--- config.mk ---
export PLATFORM = asap7
export DESIGN_NAME = scan_index_gen
export DESIGN_NICKNAME = d
export VERILOG_FILES = /design/src/rtl/scan_index_gen.sv
export SDC_FILE = /design/constraint.sdc
export NUM_CORES = 1
export LEC_CHECK = 0
export ABC_CLOCK_PERIOD_IN_PS = 660
export BUFFER_PORTS_ARGS = -buffer_cell BUFx2_ASAP7_75t_R
export CAP_MARGIN = 10
export CORE_MARGIN = 2
export CORE_UTILIZATION = 34
export CORNER = WC
export CTS_BUF_LIST = BUFx8_ASAP7_75t_R
export DETAILED_ROUTE_END_ITERATION = 8
export SETUP_SLACK_MARGIN = 10.0
export SLEW_MARGIN = 5
export SYNTH_ARGS = -nofsm -noshare
export SYNTH_HDL_FRONTEND = slang
export SYNTH_SLANG_ARGS = --single-unit
--- constraint.sdc ---
# times in ps, capacitances in fF
create_clock -name clk -period 660 [get_ports clk]
set_input_delay 132 -clock clk [delete_from_list [all_inputs] [get_ports clk]]
set_output_delay 132 -clock clk [all_outputs]
set_load 3 [all_outputs]
--- src/rtl/scan_index_gen.sv ---
// Select-code generator for the 3-to-8 decoder: steps a 3-bit index up, down,
// ping-pong or hold, either from a prescaler or from a synchronized step button.
module scan_index_gen #(
  parameter int TICK_DIV = 50000000,
  parameter int CW       = 26
) (
  input  logic       clk,
  input  logic       rst_n,
  input  logic       en,
  input  logic [1:0] mode,
  input  logic       step_btn,
  output logic       a,
  output logic       b,
  output logic       c,
  output logic       tick
);

  typedef enum logic [1:0] {MODE_UP, MODE_DOWN, MODE_PING, MODE_HOLD} mode_e;
  typedef enum logic {DIR_UP, DIR_DOWN} dir_e;

  localparam logic [CW-1:0] LAST = CW'(TICK_DIV - 1);

  logic [CW-1:0] presc;
  logic          auto_adv;
  logic          sync1, sync2, prev_sync;
  logic          step_edge;
  logic          adv;
  logic [2:0]    idx, nxt_idx;
  dir_e          dir, nxt_dir;
  mode_e         mode_s;

  assign auto_adv  = (presc == LAST);
  assign step_edge = sync2 & ~prev_sync;
  // en picks exactly one advance source, so at most one step per cycle.
  assign adv       = en ? auto_adv : step_edge;
  assign mode_s    = mode_e'(mode);

  // NOTE: every register is cleared by the async reset and updated only with
  // non-blocking assignments, so all flops see pre-edge values of each other.
  always_ff @(posedge clk or negedge rst_n) begin
    if (!rst_n) begin
      presc     <= '0;
      sync1     <= 1'b0;
      sync2     <= 1'b0;
      prev_sync <= 1'b0;
    end else begin
      sync1     <= step_btn;
      sync2     <= sync1;
      prev_sync <= sync2;
      // Held at zero while disabled so re-enabling always waits a full period.
      if (!en || auto_adv) presc <= '0;
      else                 presc <= presc + 1'b1;
    end
  end

  // NOTE: defaults are assigned first so no path leaves a signal unassigned,
  // which would otherwise infer a latch.
  always_comb begin
    nxt_idx = idx;
    nxt_dir = dir;
    case (mode_s)
      MODE_UP: begin
        nxt_idx = idx + 3'd1;
        nxt_dir = DIR_UP;
      end
      MODE_DOWN: begin
        nxt_idx = idx - 3'd1;
        nxt_dir = DIR_DOWN;
      end
      MODE_PING: begin
        if (dir == DIR_UP) begin
          if (idx == 3'd7) begin
            nxt_idx = 3'd6;
            nxt_dir = DIR_DOWN;
          end else begin
            nxt_idx = idx + 3'd1;
          end
        end else begin
          if (idx == 3'd0) begin
            nxt_idx = 3'd1;
            nxt_dir = DIR_UP;
          end else begin
            nxt_idx = idx - 3'd1;
          end
        end
      end
      default: ;
    endcase
  end

  always_ff @(posedge clk or negedge rst_n) begin
    if (!rst_n) begin
      idx  <= 3'd0;
      dir  <= DIR_UP;
      tick <= 1'b0;
    end else begin
      tick <= adv & (mode_s != MODE_HOLD);
      if (adv) begin
        idx <= nxt_idx;
        dir <= nxt_dir;
      end
    end
  end

  assign {a, b, c} = idx;

endmodule

Word level (Yosys, flattened, before mapping)
Index checks and enable logic that the tools add are counted.
{"block": "totals", "ff_bits": 34, "latchBits": 0, "ram_bits": 0, "mem_bits_ro": 0, "input_bits": 6, "memories": 0}
{"block": "op_classes", "addsub": 3, "mul": 0, "n_div": 0, "order_cmp": 0, "eq_ne": 5, "shift": 0, "n_mux": 10, "bitwise_logic": 3, "reduce_logical": 6}
{"operator": "$add 26x1->26 const B", "n": 1}
{"operator": "$eq 26x26->1 const B", "n": 1}
{"operator": "$mux 26", "n": 1}
{"operator": "$mux 3", "n": 3}
{"operator": "$pmux 3 s3", "n": 1}
{"operator": "$mux 1", "n": 4}
{"operator": "$add 3x1->3 const B", "n": 1}
{"operator": "$eq 3x3->1 const B", "n": 1}
{"operator": "$logic_not 3->1", "n": 1}
{"operator": "$pmux 1 s3", "n": 1}
{"operator": "$reduce_bool 3->1", "n": 1}
{"operator": "$sub 3x1->3 const B", "n": 1}
{"operator": "$and 1x1->1", "n": 2}
{"operator": "$eq 2x1->1 const B", "n": 1}
{"operator": "$eq 2x2->1 const B", "n": 1}
{"operator": "$logic_not 2->1", "n": 1}
{"operator": "$ne 2x2->1 const B", "n": 1}
{"operator": "$reduce_and 2->1", "n": 1}
{"operator": "$logic_not 1->1", "n": 1}
{"operator": "$logic_or 1x1->1", "n": 1}
{"operator": "$not 1->1", "n": 1}

Depth between registers and ports, before layout
Gate-level depths: netlist of the first run.
{"block": "depth", "word_depth": 4, "mapped_depth": 7, "mapped_depth_nobuf": 5}

Least setup slack after synthesis of the first run
Ideal clock, no wire load.
{"block": "synth_timing", "path_type": "reg2reg", "start": "register presc[7]", "end": "register presc[22]", "setup_time_ps": 39.2, "arrival_ps": 451.2, "setup_slack_ps": 169.7, "stages_incl_launch_ff": 7, "path_buffers": 1, "period_less_slack_ps": 490.3, "cell_sequence": "DFFASRHQNx1 BUFx6f OR5x1 OR3x2 OR4x1 OR3x1 AOI211x1"}
{"block": "synth_via", "elab_chain_len": 3, "elab_cells_between_ends": 4, "cone_classes": "add/sub (1); eq/ne (1); mux (1); reduce/logical (1)"}
{"element": "start: declaration", "line_no": "23", "source": "logic [CW-1:0] presc;"}
{"element": "start signal: assignment", "line_no": "52", "source": "else presc <= presc + 1'b1;"}
{"element": "branches (longest 2 deep; another with $add 26x1->26)"}
{"element": "$mux 26 *", "line_no": "51", "source": "if (!en || auto_adv) presc <= '0;"}
Mark *: on every way between the ends.
A chain may end at the register's enable or synchronous reset.

Final worst setup path of the first run
Same ends and word-level chain as after synthesis.

==> results of run 1 <==
## state kept, by name, summed over array words and instances (netlist names)
name and flops:
prev_sync 1, tick 1, dir 1, presc 26
sync1 1, idx 3, sync2 1
## logic make-up (layout without fill, tap and decap cells)
group | Yosys count | count (layout) | synth area share [%]
other | 1 | 34 | 0.150
xor gates and xnor gates | 10 | 10 | 5.51
DFF | 34 | 34 | 44.2
and+or+nand+nor | 89 | 89 | 28.4
buffers and inverters | 38 | 44 | 7.06
AOI/OAI and AO/OA | 37 | 37 | 14.7
## per-stage QoR
step	instance area (um^2)	hold slack (ps)	total power [mW]
2_1_floorplan	30.6	67.2	0.0738
3_3_place_gp	32.3	68.4	0.0784
3_5_place_dp	32.3	68.3	0.0786
4_1_cts	33.5	65.5	0.121
5_1_grt	33.5	63.5	0.125
6_report	33.5	66.5	0.120
## per-layer routing
metal | vias up | wire, um
M6 | 0 | 0
M1 | 753 | -
M7 | - | 0
M5 | 0 | 11
M2 | 1113 | 201
M3 | 84 | 244
M4 | 16 | 35
## area by class of cell
class                           count  area share (%)
Multi-Input combinational cell    136            42.2
Sequential cell                    34            38.5
Tap cell                           66            5.75
Tie cell                           34            4.44
Inverter                           27            3.53
Clock buffer                        6            3.14
Timing Repair Buffer                9            1.96
Clock inverter                      2           0.436
## where the power goes
group          internal, mW  switching (mW)  leakage (nW)  total, mW
combinational        0.0196          0.0152           223     0.0350
sequential           0.0351         0.00772          67.3     0.0429
clock                0.0250          0.0171          21.9     0.0421
total                0.0796          0.0400           312      0.120
## cells in the final DEF (no fill, tap or decap), types with 2 or more instances in the layout
cell / instances
AND2x2: 12
AND3x1: 16
AND4x1: 3
AO21x1: 7
AOI21x1: 3
BUFx2: 9
BUFx8: 6
DFFASRHQNx1: 34
INVx1: 27
NAND2x1: 12
NAND3x1: 2
NOR2x1: 7
OA211x2: 4
OA21x2: 7
OAI21x1: 9
OAI22x1: 2
OR2x2: 6
OR3x1: 15
OR4x1: 11
OR5x1: 4
TIEHIx1: 34
XNOR2x2: 8
XOR2x2: 2
## final timing paths
check / start / end / slack, ps / cells after the start
min in group asynchronous: rst_n / idx[2]$_DFFE_PN0P_ / 109 / 1
max reg2reg: presc[7]$_DFF_PN0_ / presc[22]$_DFF_PN0_ / 143 / 5
max in group asynchronous: rst_n / presc[16]$_DFF_PN0_ / 507 / 1
max: presc[7]$_DFF_PN0_ / presc[22]$_DFF_PN0_ / 143 / 5
min: step_btn / sync1$_DFF_PN0_ / 66 / 1
min reg2reg: sync1$_DFF_PN0_ / sync2$_DFF_PN0_ / 69 / 1
==> metrics.txt, run 1 <==
result of the run finished clean; power density over cell area ~3600 mW/mm^2; placed insts ~300; data arrival time at the worst-slack endpoint 552 ps; ant diodes 0; Worst VDD drop between 1000 and 1500 uV; number of global-route vias before repair between 1500 and 2000; Yosys Warn Count 1; highest cell delay on the worst timing path roughly 130 ps; Syn Inst Count about 210; initial core utilization between 30 and 40%; vertical extent of the die between 10 and 15 um; number of buffers on the longest clock path 2; per-cell routed wire length around 1.6 um; final worst-path cycle share 78.4%; initial detailed-routing violation count 46; Crit Path Category reg2reg; final number of setup-violating endpoints 0; number of standard cells in the layout, taps in and fillers out ~310; antenna-violating nets left 0; number of nets at the end of the flow between 200 and 300; cells taking the most area after synthesis DFFASRHQNx1 44%, AND3x1 4.8%, OR3x1 4.5%; global routing usage on M2 ~8.1%; actual transition at the worst max-transition pin roughly 220 ps; post-CTS setup repair buffer count 0; Synth-to-Final Area Change 14.9%; largest net degree at the start of global routing 35; CP Max Fanout 8; routing usage on M4 ~1.2%; fraction of the yosys area taken by sequential cells between 40 and 50%; Primary FF master, synth DFFASRHQNx1; CP startpoint kind register; cell family with most CP delay simple AND/OR/NAND/NOR gates; gp weighted congestion roughly 0.52; Final Hold Violating Endpoints 0; worst min path class in2reg; MaxCap Viol Count 0; Hold-fix buffers, CTS 0; CTS Root Buffer Type BUFx8; library cell occupying the most area in the post-synthesis netlist DFFASRHQNx1; share of async-settable or async-resettable flops after synthesis between 90% and 100%; fill count around 440; TNS Setup 0 ps; sequential cell area in the final layout 12.9 um^2; Peak Freq a little under 2000 MHz; cts bufs inserted 5; detailed-route wire length 493 um; routed vias/inst 6.26; netlist area before placement slightly below 30 um^2; Yosys cell types 29; M3 Usage GRT 6.93%; die outline area roughly 180 um^2; ordered cell list for the critical path OR5x1 -> OR3x2 -> OR4x1 -> OR3x1 -> AOI211x1; Detail Placement HPWL ~370 um; setup slack at placement between 100 and 150 ps; drc violations 0; global-route wire length before repair just over 800 um; number of levels the H-tree was split into 2; top-level I/O count 10; DIE WIDTH ~13 um; Clock Pin Slew Worst Setup and Hold Paths about 21 ps; sort of element at the end of the critical path register; fraction of final layout cells with drive strength greater than 1 between 20% and 30%; final max-slew violation count 0; area taken by multi-input logic gates about 14 um^2; latest clock arrival within the worst-skew pair about 67 ps; RSZ-0062 raised after global routing false; worst-case headroom to the max-slew limit a little under a third; final critical-path setup slack 143 ps; residual overflow from global routing 0; Clock Sinks 34; most common cell in the netlist DFFASRHQNx1; routed via count about 2000; total of cells resized after clock tree synthesis 0; leakage 312 nW; clock skew after layout around 3.1 ps; portion of synthesized cell area occupied by the leading cell type 44.2%; Critical-path top delay cell DFFASRHQNx1; flip-flop and latch count after synthesis 34; Avg Synthesized Cell Area roughly 0.14 um^2; most numerous cell types in the synthesized netlist 34 x DFFASRHQNx1, 27 x INVx1, 16 x AND3x1; buffering stage count on the worst path with inverters included 0; post-route minimum period approximately 520 ps; required time of the critical path slightly below 700 ps; GR peak layer M2; floorplan core area between 80 and 90 um^2; global-route usage over all layers between 3 and 4%; count of TritonRoute iterations in the first routing pass 2; core utilization of the finished layout between 40% and 50%; CTS tree done; # rows 33; Buffers on Ports 9
Power figures use the tool's default switching activity.
==> inputs of run 2 (changes only) <==
--- a/config.mk
+++ b/config.mk
@@ -5,7 +5,8 @@
 export SDC_FILE = /design/constraint.sdc
 export NUM_CORES = 1
 export LEC_CHECK = 0
-export ABC_CLOCK_PERIOD_IN_PS = 660
+export ABC_AREA = 1
+export ABC_CLOCK_PERIOD_IN_PS = 436
 export BUFFER_PORTS_ARGS = -buffer_cell BUFx2_ASAP7_75t_R
 export CAP_MARGIN = 10
 export CORE_MARGIN = 2
==> constraint.sdc (replaced) <==
# times in ps, capacitances in fF
create_clock -name clk -period 436 [get_ports clk]
set_input_delay 87.2 -clock clk [delete_from_list [all_inputs] [get_ports clk]]
set_output_delay 87.2 -clock clk [all_outputs]
set_load 3 [all_outputs]
==> run 2 against run 1 <==
Net effect: sequential share of layout area is 6.2 points lower; final area up 19%; wire length is 14% higher; synthesized area up 18%; count of clock-buffer cells in the layout is the same; first-iteration DRC count down 30%; clock power increased by 52%; highest routed layer unchanged.
==> metrics.txt, run 2 <==
result of the run finished clean; global-route wire length before repair 962 um (+17%); largest net degree at the start of global routing 35 (unchanged); residual overflow from global routing 0 (unchanged); most common cell after layout, fill and taps aside NOR2x1; fraction of the yosys area taken by sequential cells 37.5% (-6.8 points); synthesized-area fraction occupied by and/or/nand/nor cells 39.9% (+11 points); Avg Synthesized Cell Area 0.131 um^2 (-5.8%); TNS Setup 0 ps (unchanged); switching component of the power 0.0615 mW (+54%); setup slack at placement 30.9 ps (-109 ps); MaxCap Viol Count 0 (unchanged); count of TritonRoute iterations in the first routing pass 2 (unchanged); Crit Path Category reg2reg; Peak Freq 2460 MHz (+27%); worst-case headroom to the max-slew limit 26.9% (-3.5 points); Syn Inst Count 262 (+25%); Clock Sinks 34 (unchanged); origin of the critical flop-to-flop path presc[0]$_DFF_PN0_; Synth-to-Final Area Change 15.8%; Detail Placement HPWL 449 um (+23%); post-CTS setup repair buffer count 0 (unchanged); M3 Usage GRT 7.24% (+0.32 points); Final Hold Violating Endpoints 0 (unchanged); CP startpoint kind register; floorplan core area 97.1 um^2 (+19%); clock share of power 38.3% (+3.2 points); gp weighted congestion 0.554 (+6.7%); cells taking the most area after synthesis DFFASRHQNx1 37%, NOR2x1 12%, NAND2x1 10%; # rows 36 (+9.1%); combinational share of power 27.4% (-1.8 points); register containing the most flip-flops in the final layout presc; biggest regs presc (26), idx (3); flip-flop count of the largest register after layout 26 (unchanged); Yosys cell types 24 (-17%); die outline area 198 um^2 (+12%); clock skew after layout 3.53 ps (+0.401 ps); number of standard cells in the layout, taps in and fillers out 388 (+24%); internal power contribution 0.106 mW (+33%); post-route minimum period 406 ps (-111 ps); routed vias/inst 5.60 (-11%); startpoint of the worst setup timing path presc[0]$_DFF_PN0_; power density over cell area 4200 mW/mm^2 (+17%); per-cell routed wire length 1.45 um (-7.7%); ant diodes 0 (unchanged); sequential cell area in the final layout 12.9 um^2 (unchanged); total of cells resized after clock tree synthesis 0 (unchanged); RSZ-0062 raised after global routing false; actual transition at the worst max-transition pin 234 ps (+11.4 ps); final critical-path setup slack 30.0 ps (-113 ps); sort of element at the end of the critical path register; GR peak layer M2; routing usage on M4 0.741% (-0.51 points); share of synthesized cell area in full adder, half adder and majority cells 0% (unchanged); Reg power frac 34.3% (-1.4 points); ordered cell list for the critical path NOR2x2 -> NAND2x2 -> NOR2x1 -> NAND2x2 -> NOR2x1 -> INVx1 -> AND3x1; portion of synthesized cell area occupied by the leading cell type 37.5% (-6.8 points); library cell occupying the most area in the post-synthesis netlist DFFASRHQNx1; CP Max Fanout 5 (-3); leakage 348 nW (+11%); largest family of logic cells by synthesized area simple AND/OR/NAND/NOR gates; worst min path class in2reg; final number of setup-violating endpoints 0 (unchanged); Hold-fix buffers, CTS 0 (unchanged); fraction of final layout cells with drive strength greater than 1 19.9% (-3.5 points); drc violations 0 (unchanged); Primary FF master, synth DFFASRHQNx1; share of the synthesized netlist area taken by xor and xnor gates 3.26% (-2.2 points); CTS tree done; Worst VDD drop 1560 uV (+38%); area taken by multi-input logic gates 19.0 um^2 (+35%); most common cell in the netlist NOR2x1; global routing usage on M2 8.52% (+0.45 points); placed insts 380 (+24%); final max-slew violation count 0 (unchanged); number of buffers on the longest clock path 2 (unchanged); number of levels the H-tree was split into 2 (unchanged); flip-flop and latch count after synthesis 34 (unchanged); most numerous cell types in the synthesized netlist 48 x NOR2x1, 41 x NAND2x1, 34 x DFFASRHQNx1; latest clock arrival within the worst-skew pair 67 ps (about the same); initial core utilization 35.4% (-0.18 points); Critical-path top delay cell DFFASRHQNx1; vertical extent of the die 14.1 um (+6.1%); global-route usage over all layers 3.68% (+0.11 points); Compound-Gate Fraction of Synth Area 12.2% (-2.5 points); CTS Root Buffer Type BUFx8; Clock Pin Slew Worst Setup and Hold Paths 22 ps (about the same); fill count 528 (+21%); Yosys Warn Count 1 (unchanged); initial detailed-routing violation count 32 (-30%); switching part of the total 36.7% (+3.3 points); netlist area before placement 34.4 um^2 (+18%); routed via count 2174 (+11%); data arrival time at the worst-slack endpoint 444 ps (-109 ps); final worst-path cycle share 93.1% (+15 points); most frequent cells in the layout 48 x NOR2x1, 41 x NAND2x1, 34 x DFFASRHQNx1, 34 x TIEHIx1, 31 x INVx1; antenna-violating nets left 0 (unchanged); highest cell delay on the worst timing path 116 ps (-16 ps); number of nets at the end of the flow 321 (+27%); detailed-route wire length 562 um (+14%); top-level I/O count 10 (unchanged); cts bufs inserted 5 (unchanged); required time of the critical path 474 ps (-222 ps); Buffers on Ports 9 (unchanged); number of global-route vias before repair 2080 (+18%); start point of the worst min-delay path step_btn; DIE WIDTH 14.1 um (+6.1%); share of async-settable or async-resettable flops after synthesis 100% (unchanged)
==> run 2: cell count changes in the layout (fill, tap and decap cells not counted), moves of 8 or more <==
cell,delta
OR3x1,-14
NAND3x1,+8
OAI21x1,+8
NAND2x1,+29
BUFx2,+9
NOR2x1,+41
OR4x1,-11
==> run 2: worst paths after layout <==
path	endpoint	slack (ps)	depth (start not counted)
worst max-delay path	presc[10]$_DFF_PN0_	30	7
worst min-delay path	sync1$_DFF_PN0_	20	1
worst max register to register	presc[10]$_DFF_PN0_	30	7
worst min register to register	sync2$_DFF_PN0_	69	1
max in group asynchronous	sync2$_DFF_PN0_	320	1
min in group asynchronous	presc[21]$_DFF_PN0_	66	1
==> run 2: layout make-up <==
cell class | count | area share (%)
Tie cell | 34 | 3.73
Clock inverter | 2 | 0.366
Clock buffer | 6 | 2.63
Inverter | 36 | 4.13
Sequential cell | 34 | 32.3
Timing Repair Buffer | 20 | 3.80
Tap cell | 72 | 5.27
Multi-Input combinational cell | 184 | 47.7
==> run 2: kinds of logic after synthesis <==
group / Yosys count
and+or+nand+nor: 140
buffers and inverters: 43
AOI/OAI and AO/OA: 37
DFF: 34
xor gates and xnor gates: 7
other: 1
==> run 2: worst max-delay path: cells and delay by family (launching register included) <==
kind	cells	cell delay (ps)
buf+inv	1	31
flops	1	116
simple gates	6	227
==> run 2: routing by layer <==
| metal | wire length, um | vias up |
|---|---|---|
| M1 | - | 883 |
| M2 | 236 | 1196 |
| M3 | 272 | 80 |
| M4 | 30 | 15 |
| M5 | 22 | 0 |
| M6 | 0 | 0 |
| M7 | 0 | - |
==> run 2: power by group through the flow <==
stage | Clock (mW) | Sequential, mW | Combinational (mW)
after floorplan | 0 | 0.0538 | 0.0439
after global placement | 0 | 0.0587 | 0.0464
after detailed placement | 0 | 0.0587 | 0.0464
after CTS | 0.0650 | 0.0576 | 0.0465
after global routing | 0.0673 | 0.0581 | 0.0491
final | 0.0641 | 0.0575 | 0.0459
==> run 2: through the flow <==
step	hold WS [ps]	instance area, um^2	util [%]	total power [mW]
floorplan	59.0	35.9	-	0.0977
global placement	67.7	38.7	39.8	0.105
detailed placement	69.7	38.7	39.8	0.105
CTS	19.0	39.9	41.1	0.169
global route	16.9	39.9	41.1	0.174
finish	20.2	39.9	41.1	0.167
